==> src/rtl/sum_sq_pkg.sv <==
// sum_sq_pkg: shared state encoding and constants for the sum-of-squares unit
package sum_sq_pkg;
    localparam int          N_W     = 8;
    localparam int          ITER    = N_W;
    localparam logic [15:0] SAT_VAL = 16'hFFFF;
    typedef enum logic [1:0] {IDLE = 2'd0, SQ_A = 2'd1, SQ_B = 2'd2, FIN = 2'd3} state_e;
endpackage

==> src/rtl/shift_add_sq.sv <==
// shift_add_sq: one shift-add squaring step; adds op << idx to acc when op[idx] is set
//   op_i  : operand being squared (acts as both multiplicand and multiplier)
//   idx_i : multiplier bit index for this step
//   acc_i : running accumulator
//   acc_o : accumulator after this step
module shift_add_sq #(
    parameter int N = 8
) (
    input  logic [N-1:0]         op_i,
    input  logic [$clog2(N)-1:0] idx_i,
    input  logic [2*N:0]         acc_i,
    output logic [2*N:0]         acc_o
);
    logic [2*N:0] op_ext;
    assign op_ext = {{(N+1){1'b0}}, op_i};
    assign acc_o  = op_i[idx_i] ? acc_i + (op_ext << idx_i) : acc_i;
endmodule

==> src/rtl/sum_sq.sv <==
// sum_sq: sequential a*a + b*b with 16-bit saturation and start/ready/busy handshake
//   clk, rst (sync, active-low)
//   start, a_b, b_b : request and operands, taken when ready
//   ready, busy     : idle / computing
//   y_b, ovf, valid : saturated result, overflow flag, one-cycle result strobe
module sum_sq
    import sum_sq_pkg::*;
#(
    parameter int N = 8
) (
    input  logic           clk,
    input  logic           rst,
    input  logic           start,
    input  logic [N-1:0]   a_b,
    input  logic [N-1:0]   b_b,
    output logic           ready,
    output logic           busy,
    output logic [2*N-1:0] y_b,
    output logic           ovf,
    output logic           valid
);
    localparam int CW = $clog2(N);
    state_e         state_q, state_d;
    logic [N-1:0]   a_q, a_d, b_q, b_d;
    logic [CW-1:0]  cnt_q, cnt_d;
    logic [2*N:0]   acc_q, acc_d, acc_step;
    logic [2*N-1:0] y_q, y_d;
    logic           ovf_q, ovf_d, valid_q, valid_d;
    logic           last;

    // A single step unit serves both squares; the operand mux picks b during SQ_B.
    shift_add_sq #(.N(N)) u_step (
        .op_i  (state_q == SQ_B ? b_q : a_q),
        .idx_i (cnt_q),
        .acc_i (acc_q),
        .acc_o (acc_step)
    );

    assign last = cnt_q == CW'(ITER - 1);

    always_comb begin
        state_d = state_q;
        a_d     = a_q;
        b_d     = b_q;
        cnt_d   = cnt_q;
        acc_d   = acc_q;
        y_d     = y_q;
        ovf_d   = ovf_q;
        valid_d = 1'b0;
        case (state_q)
            IDLE: if (start) begin
                a_d     = a_b;
                b_d     = b_b;
                acc_d   = '0;
                cnt_d   = '0;
                state_d = SQ_A;
            end
            SQ_A: begin
                acc_d   = acc_step;
                cnt_d   = last ? '0 : cnt_q + CW'(1);
                state_d = last ? SQ_B : SQ_A;
            end
            SQ_B: begin
                acc_d   = acc_step;
                cnt_d   = last ? '0 : cnt_q + CW'(1);
                state_d = last ? FIN : SQ_B;
            end
            FIN: begin
                // acc[2N] marks a true sum above the 2N-bit range
                y_d     = acc_q[2*N] ? SAT_VAL : acc_q[2*N-1:0];
                ovf_d   = acc_q[2*N];
                valid_d = 1'b1;
                state_d = IDLE;
            end
            default: state_d = IDLE;
        endcase
    end

    always_ff @(posedge clk) begin
        if (!rst) begin
            state_q <= IDLE;
            a_q     <= '0;
            b_q     <= '0;
            cnt_q   <= '0;
            acc_q   <= '0;
            y_q     <= '0;
            ovf_q   <= 1'b0;
            valid_q <= 1'b0;
        end else begin
            state_q <= state_d;
            a_q     <= a_d;
            b_q     <= b_d;
            cnt_q   <= cnt_d;
            acc_q   <= acc_d;
            y_q     <= y_d;
            ovf_q   <= ovf_d;
            valid_q <= valid_d;
        end
    end

    assign ready = state_q == IDLE;
    assign busy  = ~ready;
    assign y_b   = y_q;
    assign ovf   = ovf_q;
    assign valid = valid_q;
endmodule

==> config.mk <==
export PLATFORM = ihp-sg13g2
export DESIGN_NAME = sum_sq
export DESIGN_NICKNAME = d
export VERILOG_FILES = /design/src/rtl/sum_sq_pkg.sv /design/src/rtl/shift_add_sq.sv /design/src/rtl/sum_sq.sv
export SDC_FILE = /design/constraint.sdc
export NUM_CORES = 1
export LEC_CHECK = 0
export BUFFER_PORTS_ARGS = -buffer_cell sg13g2_buf_2
export CAP_MARGIN = 5
export CORE_ASPECT_RATIO = 0.6
export CORE_MARGIN = 25
export CORE_UTILIZATION = 55
export DETAILED_ROUTE_END_ITERATION = 8
export HOLD_SLACK_MARGIN = 0.12
export PLACE_DENSITY = 0.84
export REMOVE_ABC_BUFFERS = 1
export SYNTH_ARGS = -nofsm -noshare
export SYNTH_HDL_FRONTEND = slang
export SYNTH_SLANG_ARGS = --single-unit
==> constraint.sdc <==
create_clock -name clk -period 2.1 [get_ports clk]
set_clock_uncertainty 0.05 [all_clocks]
set_input_delay 0.42 -clock clk [delete_from_list [all_inputs] [get_ports clk]]
set_output_delay 0.42 -clock clk [all_outputs]
set_load 0.01 [all_outputs]
Word-level counts from Yosys, hierarchy flattened
Index checks and enable logic that the tools add are counted.
{"block": "totals", "ff_bits": 56}
{"block": "op_classes", "n_addsub": 2, "magnitude_cmp": 1, "n_eq_ne": 6, "shift": 1, "mux": 15, "n_bitwise": 1, "n_reduce_logical": 6}
{"cell": "$mux W17", "count": 2}
{"cell": "$pmux W17 S2", "count": 1}
{"cell": "$add A17 B17 Y17", "count": 1}
{"cell": "$shl A8 B3 Y17", "count": 1}
{"cell": "$mux W16", "count": 1}
{"cell": "$mux W8", "count": 1}
{"cell": "$pmux W2 S4", "count": 1}
{"cell": "$mux W3", "count": 2}
{"cell": "$pmux W3 S2", "count": 1}
{"cell": "$eq A2 B2 Y1 const B", "count": 2}
{"cell": "$lt A3 B4 Y1 const B", "count": 1}
{"cell": "$mux W2", "count": 2}
{"cell": "$reduce_and A2 Y1", "count": 2}
{"cell": "$add A3 B1 Y3 const B", "count": 1}
{"cell": "$bmux W1 S3", "count": 1}
{"cell": "$eq A3 B3 Y1 const B", "count": 1}
{"cell": "$mux W1", "count": 3}
{"cell": "$reduce_and A3 Y1", "count": 1}
{"cell": "$eq A2 B1 Y1 const B", "count": 1}
{"cell": "$logic_not A2 Y1", "count": 1}
{"cell": "$ne A2 B1 Y1 const B", "count": 1}
{"cell": "$ne A2 B2 Y1 const B", "count": 1}
{"cell": "$reduce_bool A2 Y1", "count": 1}
{"cell": "$reduce_or A2 Y1", "count": 1}
{"cell": "$not A1 Y1", "count": 1}

Depth between registers and ports, before layout
Gate-level depths: netlist (run 1).
{"block": "depth", "word_depth": 6, "depth_mapped": 17}

Hierarchy
From an unflattened synthesis (run 1), not the netlist that was laid out.
{"block": "unflattened", "hier_cells": 481, "hier_area_um2": 7255.5}
{"module": "sum_sq", "instances": 1, "cells_per_inst": 266, "area_per_inst_um2": 4800.9, "seq_area_each_um2": 2743.4}
{"module": "shift_add_sq", "instances": 1, "cells_per_inst": 215, "area_per_inst_um2": 2454.6, "seq_area_each_um2": 0.0}

Worst setup path after synthesis (run 1)
No wires, ideal clock.
{"block": "synth_timing", "path_type": "register to register", "start": "reg state_q[1]", "end": "reg acc_q[14]", "setup_time_ps": 121, "arrival_time_ps": 1977, "t_required_ps": 1929, "path_slack_ps": -48, "stages_incl_launch_ff": 17, "n_path_buf": 4, "path_cell_list": "dfrbpq_1 > buf_8 > nor2b_2 > mux2_2 > buf_8 > a21oi_1 > a22oi_1 > buf_2 > nor4_1 > or3_1 > buf_2 > nor3_2 > o21ai_1 > and4_1 > or4_2 > a221oi_1 > or3_1"}
{"block": "synth_between", "elab_chain_len": 6}
{"element": "from (decl)", "line": "sum_sq.sv:23", "source": "state_e state_q, state_d;"}
{"element": "from (signal assigned)", "line": "sum_sq.sv:90", "source": "state_q <= state_d;"}
{"element": "$eq A2 B2 Y1", "line": "sum_sq.sv:33, sum_sq.sv:50"}
{"element": "$mux W8", "line": "sum_sq.sv:33", "source": ".op_i (state_q == SQ_B ? b_q : a_q),"}
{"element": "$shl A8 B3 Y17 / $bmux W1 S3 (equally long branches)", "line": "shift_add_sq.sv:16", "source": "assign acc_o = op_i[idx_i] ? acc_i + (op_ext << idx_i) : acc_i;"}
{"element": "$add A17 B17 Y17 / $mux W1 (equally long branches)", "line": "shift_add_sq.sv:16"}
{"element": "$mux W17 / $ne A2 B1 Y1 (equally long branches)"}
{"element": "$pmux W17 S2 / $reduce_and A3 Y1 (equally long branches)"}
{"element": "to (signal assigned)", "line": "sum_sq.sv:85", "source": "acc_q <= '0;"}
{"element": "to (signal assigned)", "line": "sum_sq.sv:94", "source": "acc_q <= acc_d;"}
{"element": "to (decl)", "line": "sum_sq.sv:26", "source": "logic [2*N:0] acc_q, acc_d, acc_step;"}
Parallel ways exist; a longest one is shown, timed or not. The select of a mux whose other input is x is not followed.
A chain may end at the register's enable or synchronous reset.

Final worst setup path (run 1)
{"block": "layout_timing", "start": "reg state_q[0]", "end": "reg acc_q[14]"}
Same word-level chain as after synthesis.

==> impl_metrics.py, run 1 <==
metrics = {
    "grt": {
        "grt_pass1_vias": 4162,
        "gr-usage-all-layers_pct": 8.17,
        "grt_max_degree": 9,
        "grt_pass1_wl_um": 26600,
        "overflow": 0,
        "antenna_found_initial": 0,
    },
    "layout": {
        "nNetsFinal": 713,
        "area_delta_synth_final_pct": 24.4,
        "fin_util_pct": 72.9,
        "antenna_cells": 0,
        "fillers": 571,
        "final_layout_size_suffix_gt1_share_pct": 14.0,
    },
    "worst_setup_path": {
        "worstPathMaxFanout": 8,
        "path_cells": "nand2b_2 > buf_1 > mux4_1 > mux2_1 > buf_2 > a22oi_1 > buf_1 > a221oi_1 > o21ai_1 > a21o_1 > o21ai_1 > and4_1 > or4_2 > a221oi_1 > or3_1",
        "critPathSlowestCell": "or4_2",
        "start_kind": "flop",
        "critical-path-top-delay-family": "compound AO/OA/AOI/OAI gates",
        "worst-path-buf-inv": 3,
        "crit_type": "flop to flop",
        "critPathRequiredTime_ps": 2110,
        "crit_arrival_ps": 2410,
        "slowest_delay_ps": 280,
        "endpoint_kind": "flop",
    },
    "drt": {
        "wl_metal3_um": 7510,
        "wl_metal4_um": 1350,
        "wl_per_cell_um": 24.5,
        "postRouteAntennaNets": 0,
        "highest_layer": "Metal5",
        "drtPass1Iterations": 4,
        "drt_iter0_markers": 250,
        "routed_wl_um": 16900,
        "metal2_length_um": 8070,
        "num_vias": 4219,
        "avgViaCountPerCell": 6.10,
        "drc": 0,
    },
    "run_status": {
        "violations": "negative setup slack",
        "status": "finished with violations",
    },
    "cts": {
        "htree_levels": 3,
        "ctsRootBufferMaster": "buf_8",
        "holdBufCountCts": 0,
        "cts_sinks": 56,
        "numCtsBuffers": 9,
        "cts_tree": "built",
        "clock_latency_ps": 180,
        "clockBufferDepth": 2,
        "clk_pin_slew_worst_paths_ps": 30,
    },
    "sta": {
        "drv_fanout": 0,
        "period_share_pct": 114,
        "fmax_mhz": 416,
        "fin_ws_ps": -302,
        "max_slew_margin_pct": 85.2,
        "tns_ps": -2560,
        "post-route-min-period_ps": 2400,
        "hold_viol": 0,
        "rsz0062_at_grt": "yes",
        "tightest_slew_ps": 370,
        "setup_viol": 13,
        "maxSlewViolCount": 0,
    },
    "power_and_ir_drop": {
        "powerDensity_nw_per_um2": 262,
        "leakage_nw": 255,
        "ir_worst_vdd_mv": 8.50,
        "finalPower_mw": 2.33,
    },
    "place": {
        "place_hpwl_um": 13400,
        "finalWeightedCongestion": 0.537,
        "preCtsSetupSlack_ps": -251,
        "io_buffer_count": 38,
    },
    "logic_synthesis": {
        "netlist.area_leader.share_pct": 38.4,
        "synth_warnings": 1,
        "ys_seq_elements": 56,
        "synth_ff_type": "dfrbpq_1",
        "synthTopCellsByArea": "dfrbpq_1, nand2_1, mux4_1",
        "synth.yosys.seq_area_share_pct": 38.4,
        "syn_area_um2": 7140,
        "syn_inst": 492,
        "synth_cell_type_count": 38,
        "avgSynthCellArea_um2": 14.5,
        "yosysTopAreaCell": "dfrbpq_1",
    },
    "floorplanning": {
        "nWellTaps": 0,
        "die_h_um": 138,
        "start_util_pct": 58.6,
        "die_area_um2": 27200,
        "core_area_um2": 12200,
        "rows": 22,
        "die_x_um": 197,
        "ioPinCount": 39,
    },
    "worst_hold_path": {
        "hp-class": "flop to flop",
    },
    "job": {
        "cap_viol_max_count": 0,
    },
}
-- worst paths after layout --
check             startpoint   endpoint  slack [ps]  depth (start not counted)
hold / removal       y_b[11]    y_b[11]         230                          2
setup reg to reg  state_q[0]  acc_q[14]        -300                         15
setup / recovery  state_q[0]  acc_q[14]        -300                         15
hold reg to reg      y_b[11]    y_b[11]         230                          2
-- worst register-to-register path: stages (launching register included) --
cell and delay [ps]:
dfrbpq_1 170, nand2b_2 180, buf_1 110, mux4_1 120, mux2_1 170, buf_2 110
a22oi_1 160, buf_1 130, a221oi_1 90, o21ai_1 90, a21o_1 110, o21ai_1 120
and4_1 130, or4_2 280, a221oi_1 170, or3_1 110
-- cells in the mapped netlist, types with 2 or more instances --
library cell / instances
and2_1: 8
and3_1: 2
dfrbpq_1: 56
nor4_1: 3
nand2_1: 76
and4_1: 2
inv_1: 27
a21o_1: 4
o21ai_1: 41
buf_8: 5
a22oi_1: 20
xor2_1: 3
a21oi_1: 41
a221oi_1: 7
buf_2: 4
nand2b_1: 6
nor3_2: 3
nand3_1: 32
xnor2_1: 9
mux2_2: 3
nor3_1: 7
nor2b_1: 5
buf_1: 29
mux4_1: 11
or2_1: 3
mux2_1: 16
nor2_1: 52
or3_1: 5
nand4_1: 3
-- cell type report --
class / instances / area (µm²) / share of cell area, %
sequential: 56 / 2750 / 30.9
clock buffer: 9 / 212 / 2.39
timing repair buffer: 175 / 1420 / 16.0
tie: 56 / 406 / 4.58
inverter: 28 / 156 / 1.76
multi-input combinational: 368 / 3940 / 44.4
-- flip-flops by register name, indices dropped and copies added (netlist names) --
name,flops
cnt_q,3
state_q,2
valid,1
a_q,8
b_q,8
y_b,16
acc_q,17
ovf,1
-- per-layer routing --
| metal | vias to the layer above | global-route usage, % |
|---|---|---|
| Metal1 | 2099 | - |
| Metal4 | 2 | 0.902 |
| Metal2 | 1892 | 19.2 |
| Metal5 | - | 0 |
| Metal3 | 226 | 13.3 |
-- cells in the final DEF (no fill, tap or decap), types with 2 or more instances in the layout --
cell,instances
nor2b_2,2
mux4_1,11
nor3_1,5
a21oi_2,7
nand2b_2,2
nor4_1,2
nor2b_1,4
nand2b_1,5
buf_8,11
nor2_1,48
nor3_2,5
xnor2_1,9
buf_4,3
buf_1,117
a22oi_1,20
nor2_2,5
inv_1,26
a21oi_1,35
o21ai_1,41
buf_2,53
inv_2,2
mux2_1,16
xor2_1,3
or2_1,3
and3_1,2
nand3_1,32
mux2_2,3
nand2_1,75
dfrbpq_1,55
a221oi_1,7
a21o_1,4
or3_1,5
tiehi,56
and4_1,2
nand4_1,3
and2_1,8
-- repair_timing --
item	in CTS	in global routing
pin swaps	22	15
gates cloned	0	0
setup endpoints to repair	13	14
resized for setup	12	17
setup buffers	24	9
-- power breakdown --
group	total (mW)	internal, mW	switching, mW
registers	1.48	1.47	0.0111
clock network	0.581	0.316	0.265
logic	0.269	0.117	0.152
-- logic make-up (layout without fill, tap and decap cells) --
logic type / Yosys count / count (layout) / synth area share [%]
other: 1 / 56 / 0.102
AO/OA/AOI/OAI: 114 / 114 / 15.8
AND/OR/NAND/NOR: 212 / 212 / 25.0
multiplexers: 30 / 30 / 10.8
XOR/XNOR: 12 / 12 / 2.44
flip-flops: 56 / 56 / 38.4
buffers and inverters: 67 / 212 / 7.47
-- metrics by stage --
stage               instance area [µm²]  hold WS (ps)  cells
floorplan                          7160           236    508
global placement                   8360           218    657
detailed placement                 8360           225    657
CTS                                8760           234    685
global route                       8880           247    692
finish                             8880           232    692
Power figures use the tool's default switching activity.
==> run 2: changes to the inputs <==
--- a/config.mk
+++ b/config.mk
@@ -9,10 +9,10 @@
 export CAP_MARGIN = 5
 export CORE_ASPECT_RATIO = 0.6
 export CORE_MARGIN = 25
-export CORE_UTILIZATION = 55
+export CORE_UTILIZATION = 61
 export DETAILED_ROUTE_END_ITERATION = 8
 export HOLD_SLACK_MARGIN = 0.12
-export PLACE_DENSITY = 0.84
+export PLACE_DENSITY = 0.88
 export REMOVE_ABC_BUFFERS = 1
 export SYNTH_ARGS = -nofsm -noshare
 export SYNTH_HDL_FRONTEND = slang
==> constraint.sdc (replaced) <==
create_clock -name clk -period 2.76 [get_ports clk]
set_clock_uncertainty 0.05 [all_clocks]
set_input_delay 0.552 -clock clk [delete_from_list [all_inputs] [get_ports clk]]
set_output_delay 0.552 -clock clk [all_outputs]
set_load 0.01 [all_outputs]
==> run 2 against run 1 <==
The flow now finishes without violations. Setup slack better by 470 ps. Sequential share of layout area grew 3.6 points. Sequential power fell by 24%. Cell area is 10% lower. Global-route usage shrank 0.74 points. Routed wire length is 18% lower.
==> impl_metrics.py, run 2 (synthesized netlist as in run 1, its figures left out) <==
metrics = {
    "drt": {
        "avgViaCountPerCell": 6.17,
        "num_vias": 3627,
        "drt_iter0_markers": 270,
        "wl_per_cell_um": 23.6,
        "drtPass1Iterations": 4,
        "postRouteAntennaNets": 0,
        "drc": 0,
        "routed_wl_um": 13900,
    },
    "power_and_ir_drop": {
        "leakage_nw": 229,
        "powerDensity_nw_per_um2": 216,
        "ir_worst_vdd_mv": 4.36,
    },
    "layout": {
        "final_cell_mix": "nand2_1, dfrbpq_1, tiehi",
        "fillers": 537,
        "fin_util_pct": 72.0,
        "final_common_cell": "nand2_1",
        "nNetsFinal": 609,
        "regMostFlops": "acc_q",
        "final_layout_size_suffix_gt1_share_pct": 10.4,
        "largest_register_ffs": 17,
        "antenna_cells": 0,
        "area_delta_synth_final_pct": 11.5,
    },
    "cts": {
        "clockBufferDepth": 2,
        "clock_latency_ps": 180,
        "holdBufCountCts": 0,
        "htree_levels": 3,
        "ctsRootBufferMaster": "buf_8",
        "clk_pin_slew_worst_paths_ps": 30,
        "numCtsBuffers": 9,
        "postCtsSetupRepairBufs": 0,
        "cts_tree": "built",
        "cts_sinks": 56,
        "cts-resized-gates": 0,
    },
    "sta": {
        "max_slew_margin_pct": 88.6,
        "worst_hold_slack_ps": 226,
        "tightest_slew_ps": 285,
        "period_share_pct": 94.0,
        "drv_fanout": 0,
        "hold_viol": 0,
        "post-route-min-period_ps": 2590,
        "setup_viol": 0,
        "maxSlewViolCount": 0,
        "fmax_mhz": 386,
    },
    "worst_hold_path": {
        "hp-class": "flop to flop",
    },
    "worst_setup_path": {
        "start_kind": "flop",
        "endpoint_kind": "flop",
        "crit_type": "flop to flop",
        "worstPathMaxFanout": 8,
        "critPathRequiredTime_ps": 2770,
        "crit_arrival_ps": 2600,
    },
    "run_status": {
        "status": "complete, no violations",
    },
    "grt": {
        "gr-usage-all-layers_pct": 7.43,
        "grt_max_degree": 9,
        "overflow": 0,
        "grt_pass1_wl_um": 22500,
        "grt_pass1_vias": 3621,
        "antenna_found_initial": 0,
    },
    "floorplanning": {
        "die_h_um": 134,
        "ioPinCount": 39,
        "core_area_um2": 11000,
        "start_util_pct": 64.6,
        "die_x_um": 190,
        "rows": 21,
        "nWellTaps": 0,
        "die_area_um2": 25400,
    },
    "place": {
        "io_buffer_count": 38,
        "place_hpwl_um": 11300,
        "finalWeightedCongestion": 0.507,
    },
    "job": {
        "cap_viol_max_count": 0,
    },
}
-- run 2: final timing paths --
check | depth (start not counted) | endpoint | from | slack, ps
max | 15 | acc_q[16] | state_q[0] | 170
min | 2 | y_b[7] | y_b[7] | 230
max reg2reg | 15 | acc_q[16] | state_q[0] | 170
min reg2reg | 2 | y_b[7] | y_b[7] | 230
-- run 2: cell type report --
cell class	instances	area, µm²	area share [%]
clock buffer	9	212	2.67
tie	56	406	5.11
sequential	56	2740	34.5
inverter	28	154	1.94
multi-input combinational	368	3850	48.4
timing repair buffer	71	588	7.39
-- run 2: report_power, final --
part	switching [mW]	internal, mW
combinational	0.0912	0.0633
clock	0.189	0.240
sequential	0.0142	1.12
total	0.295	1.42
-- run 2: metrics by stage --
stage | power (mW) | cell area, µm² | setup slack [ps] | TNS (ps) | std cells
2_1_floorplan | 1.24 | 7160 | 369 | 0 | 508
5_1_grt | 1.77 | 7960 | -1.02 | -1.02 | 588
3_5_place_dp | 1.29 | 7730 | 154 | 0 | 577
6_report | 1.72 | 7960 | 166 | 0 | 588
4_1_cts | 1.72 | 7940 | 132 | 0 | 586
3_3_place_gp | 1.28 | 7730 | 343 | 0 | 577
-- run 2: critical path, cell delays in order (launching register included) --
cell and delay (ps):
dfrbpq_1 220, nand2b_2 210, buf_2 190, mux2_2 210, a22oi_1 130, a221oi_1 230
nor4_1 100, or3_1 210, nor3_2 90, o21ai_1 70, buf_2 110, and4_1 100
or4_2 270, a21oi_2 110, a21oi_1 80, nand2b_1 90
-- run 2: layer usage --
layer   global-route usage [%]  wire (µm)
Metal4                   0.143        475
Metal5                       0          4
Metal3                    12.2       6260
Metal2                    18.1       7140
==> run 3: changes to the inputs <==
--- a/config.mk
+++ b/config.mk
@@ -9,10 +9,10 @@
 export CAP_MARGIN = 5
 export CORE_ASPECT_RATIO = 0.6
 export CORE_MARGIN = 25
-export CORE_UTILIZATION = 61
+export CORE_UTILIZATION = 50
 export DETAILED_ROUTE_END_ITERATION = 8
 export HOLD_SLACK_MARGIN = 0.12
-export PLACE_DENSITY = 0.88
+export PLACE_DENSITY = 0.75
 export REMOVE_ABC_BUFFERS = 1
 export SYNTH_ARGS = -nofsm -noshare
 export SYNTH_HDL_FRONTEND = slang
==> run 3 against run 2 <==
Core utilization is 15 points lower. Register-to-register slack better by 70 ps. Total power is 0.37% higher. Setup slack better by 67 ps. Maximum frequency is 2.6% higher. Cell count is 0.51% higher. Hold slack better by 2.0 ps. Critical path depth is 1 lower. Routed wire length is 5.9% higher. Cell area is 0.48% higher. Combinational power hardly changed. Clock power is 1% higher. Critical path type unchanged. Largest cell class unchanged. Highest routed layer is now Metal4.
==> impl_metrics.py, run 3 (synthesized netlist as in run 1, its figures left out) <==
metrics = {
    "worst_setup_path": {
        "start_kind": "flop",
        "worst-path-buf-inv": 2,
        "path_cells": "nand2b_2 > buf_8 > mux2_2 > a22oi_1 > a221oi_1 > nor4_1 > or3_1 > nor3_2 > o21ai_1 > buf_2 > and4_1 > or4_2 > a221oi_1 > or3_1",
        "crit_arrival_ps": 2540,
        "critPathRequiredTime_ps": 2780,
        "endpoint_kind": "flop",
        "critPathSlowestCell": "or4_2",
        "slowest_delay_ps": 270,
        "critical-path-top-delay-family": "simple AND/OR/NAND/NOR gates",
        "crit_type": "flop to flop",
        "r2r_setup_slack_ps": 230,
        "worstPathMaxFanout": 8,
    },
    "cts": {
        "cts-resized-gates": 0,
        "holdBufCountCts": 0,
        "ctsRootBufferMaster": "buf_8",
        "clockBufferDepth": 2,
        "cts_sinks": 56,
        "clock_latency_ps": 180,
        "htree_levels": 3,
        "clk_pin_slew_worst_paths_ps": 30,
        "cts_tree": "built",
        "numCtsBuffers": 9,
    },
    "drt": {
        "num_vias": 3655,
        "postRouteAntennaNets": 0,
        "drtPass1Iterations": 4,
        "wl_per_cell_um": 24.9,
        "drt_iter0_markers": 295,
        "routed_wl_um": 14700,
        "drc": 0,
        "avgViaCountPerCell": 6.18,
    },
    "floorplanning": {
        "nWellTaps": 0,
        "core_area_um2": 13900,
        "rows": 24,
        "ioPinCount": 39,
        "start_util_pct": 51.2,
        "die_h_um": 143,
        "die_x_um": 204,
        "die_area_um2": 29100,
    },
    "grt": {
        "gr-usage-all-layers_pct": 6.85,
        "antenna_found_initial": 0,
        "grt_pass1_vias": 3653,
        "grt_pass1_wl_um": 23000,
        "grt_max_degree": 9,
        "overflow": 0,
    },
    "layout": {
        "nNetsFinal": 612,
        "area_delta_synth_final_pct": 12.0,
        "instances_no_fill": 591,
        "regMostFlops": "acc_q",
        "antenna_cells": 0,
        "final_cell_mix": "nand2_1, dfrbpq_1, tiehi",
        "final_layout_size_suffix_gt1_share_pct": 10.5,
        "largest_register_ffs": 17,
        "final_common_cell": "nand2_1",
        "fillers": 760,
    },
    "sta": {
        "post-route-min-period_ps": 2530,
        "tightest_slew_ps": 291,
        "drv_fanout": 0,
        "max_slew_margin_pct": 88.4,
        "maxSlewViolCount": 0,
        "period_share_pct": 91.6,
        "setup_viol": 0,
        "hold_viol": 0,
        "fmax_mhz": 396,
        "tns_ps": 0,
        "rsz0062_at_grt": "no",
    },
    "power_and_ir_drop": {
        "leakage_nw": 409,
        "ir_worst_vdd_mv": 6.64,
        "powerDensity_nw_per_um2": 215,
        "finalPower_mw": 1.72,
    },
    "place": {
        "finalWeightedCongestion": 0.507,
        "place_hpwl_um": 11900,
        "io_buffer_count": 38,
        "placedCellCount": 581,
    },
    "run_status": {
        "status": "complete, no violations",
    },
    "worst_hold_path": {
        "hp-class": "flop to flop",
    },
    "job": {
        "cap_viol_max_count": 0,
    },
}
run 3: cell type report:
cell class	count	area (µm²)	area share (%)
clock buffer	9	212	2.65
inverter	28	154	1.93
multi-input combinational	368	3850	48.2
sequential	56	2740	34.3
tie	56	406	5.08
timing repair buffer	74	626	7.83
run 3: path summary, 6_finish.rpt:
check	endpoint	cells after the start	from
worst min-delay path	y_b[6]	2	y_b[6]
worst max-delay path	acc_q[14]	14	state_q[0]
worst max register to register	acc_q[14]	14	state_q[0]
worst min register to register	y_b[6]	2	y_b[6]
run 3: worst reg2reg max path: stages (launching register included):
cell and delay (ps):
dfrbpq_1 230, nand2b_2 240, buf_8 140, mux2_2 170, a22oi_1 130, a221oi_1 240
nor4_1 90, or3_1 210, nor3_2 90, o21ai_1 80, buf_2 100, and4_1 90
or4_2 270, a221oi_1 160, or3_1 120
run 3: where the power goes:
part           internal [mW]  switching, mW
clock network          0.240          0.193
logic                 0.0636         0.0924
registers               1.12         0.0146
run 3: per-layer routing:
metal / track usage (%) / routed length, µm / vias up
Metal5: 0 / 0 / -
Metal4: 0.141 / 574 / 0
Metal2: 15.4 / 6860 / 1629
Metal3: 12.2 / 7270 / 130
Metal1: - / - / 1896
run 3: what timing repair did:
action / CTS / global route
endpoints found under the hold margin: 0 / 0
setup endpoints to repair: 0 / 1
setup buffers: 0 / 1
run 3: through the flow:
stage	util (%)	setup slack (ps)	hold WS (ps)	area (µm²)
after CTS	57.3	230	232	7990
after global placement	55.8	373	219	7770
after detailed placement	55.8	247	223	7770
after global routing	57.4	75.7	243	8000
after floorplan	-	369	236	7160
final	57.4	233	228	8000
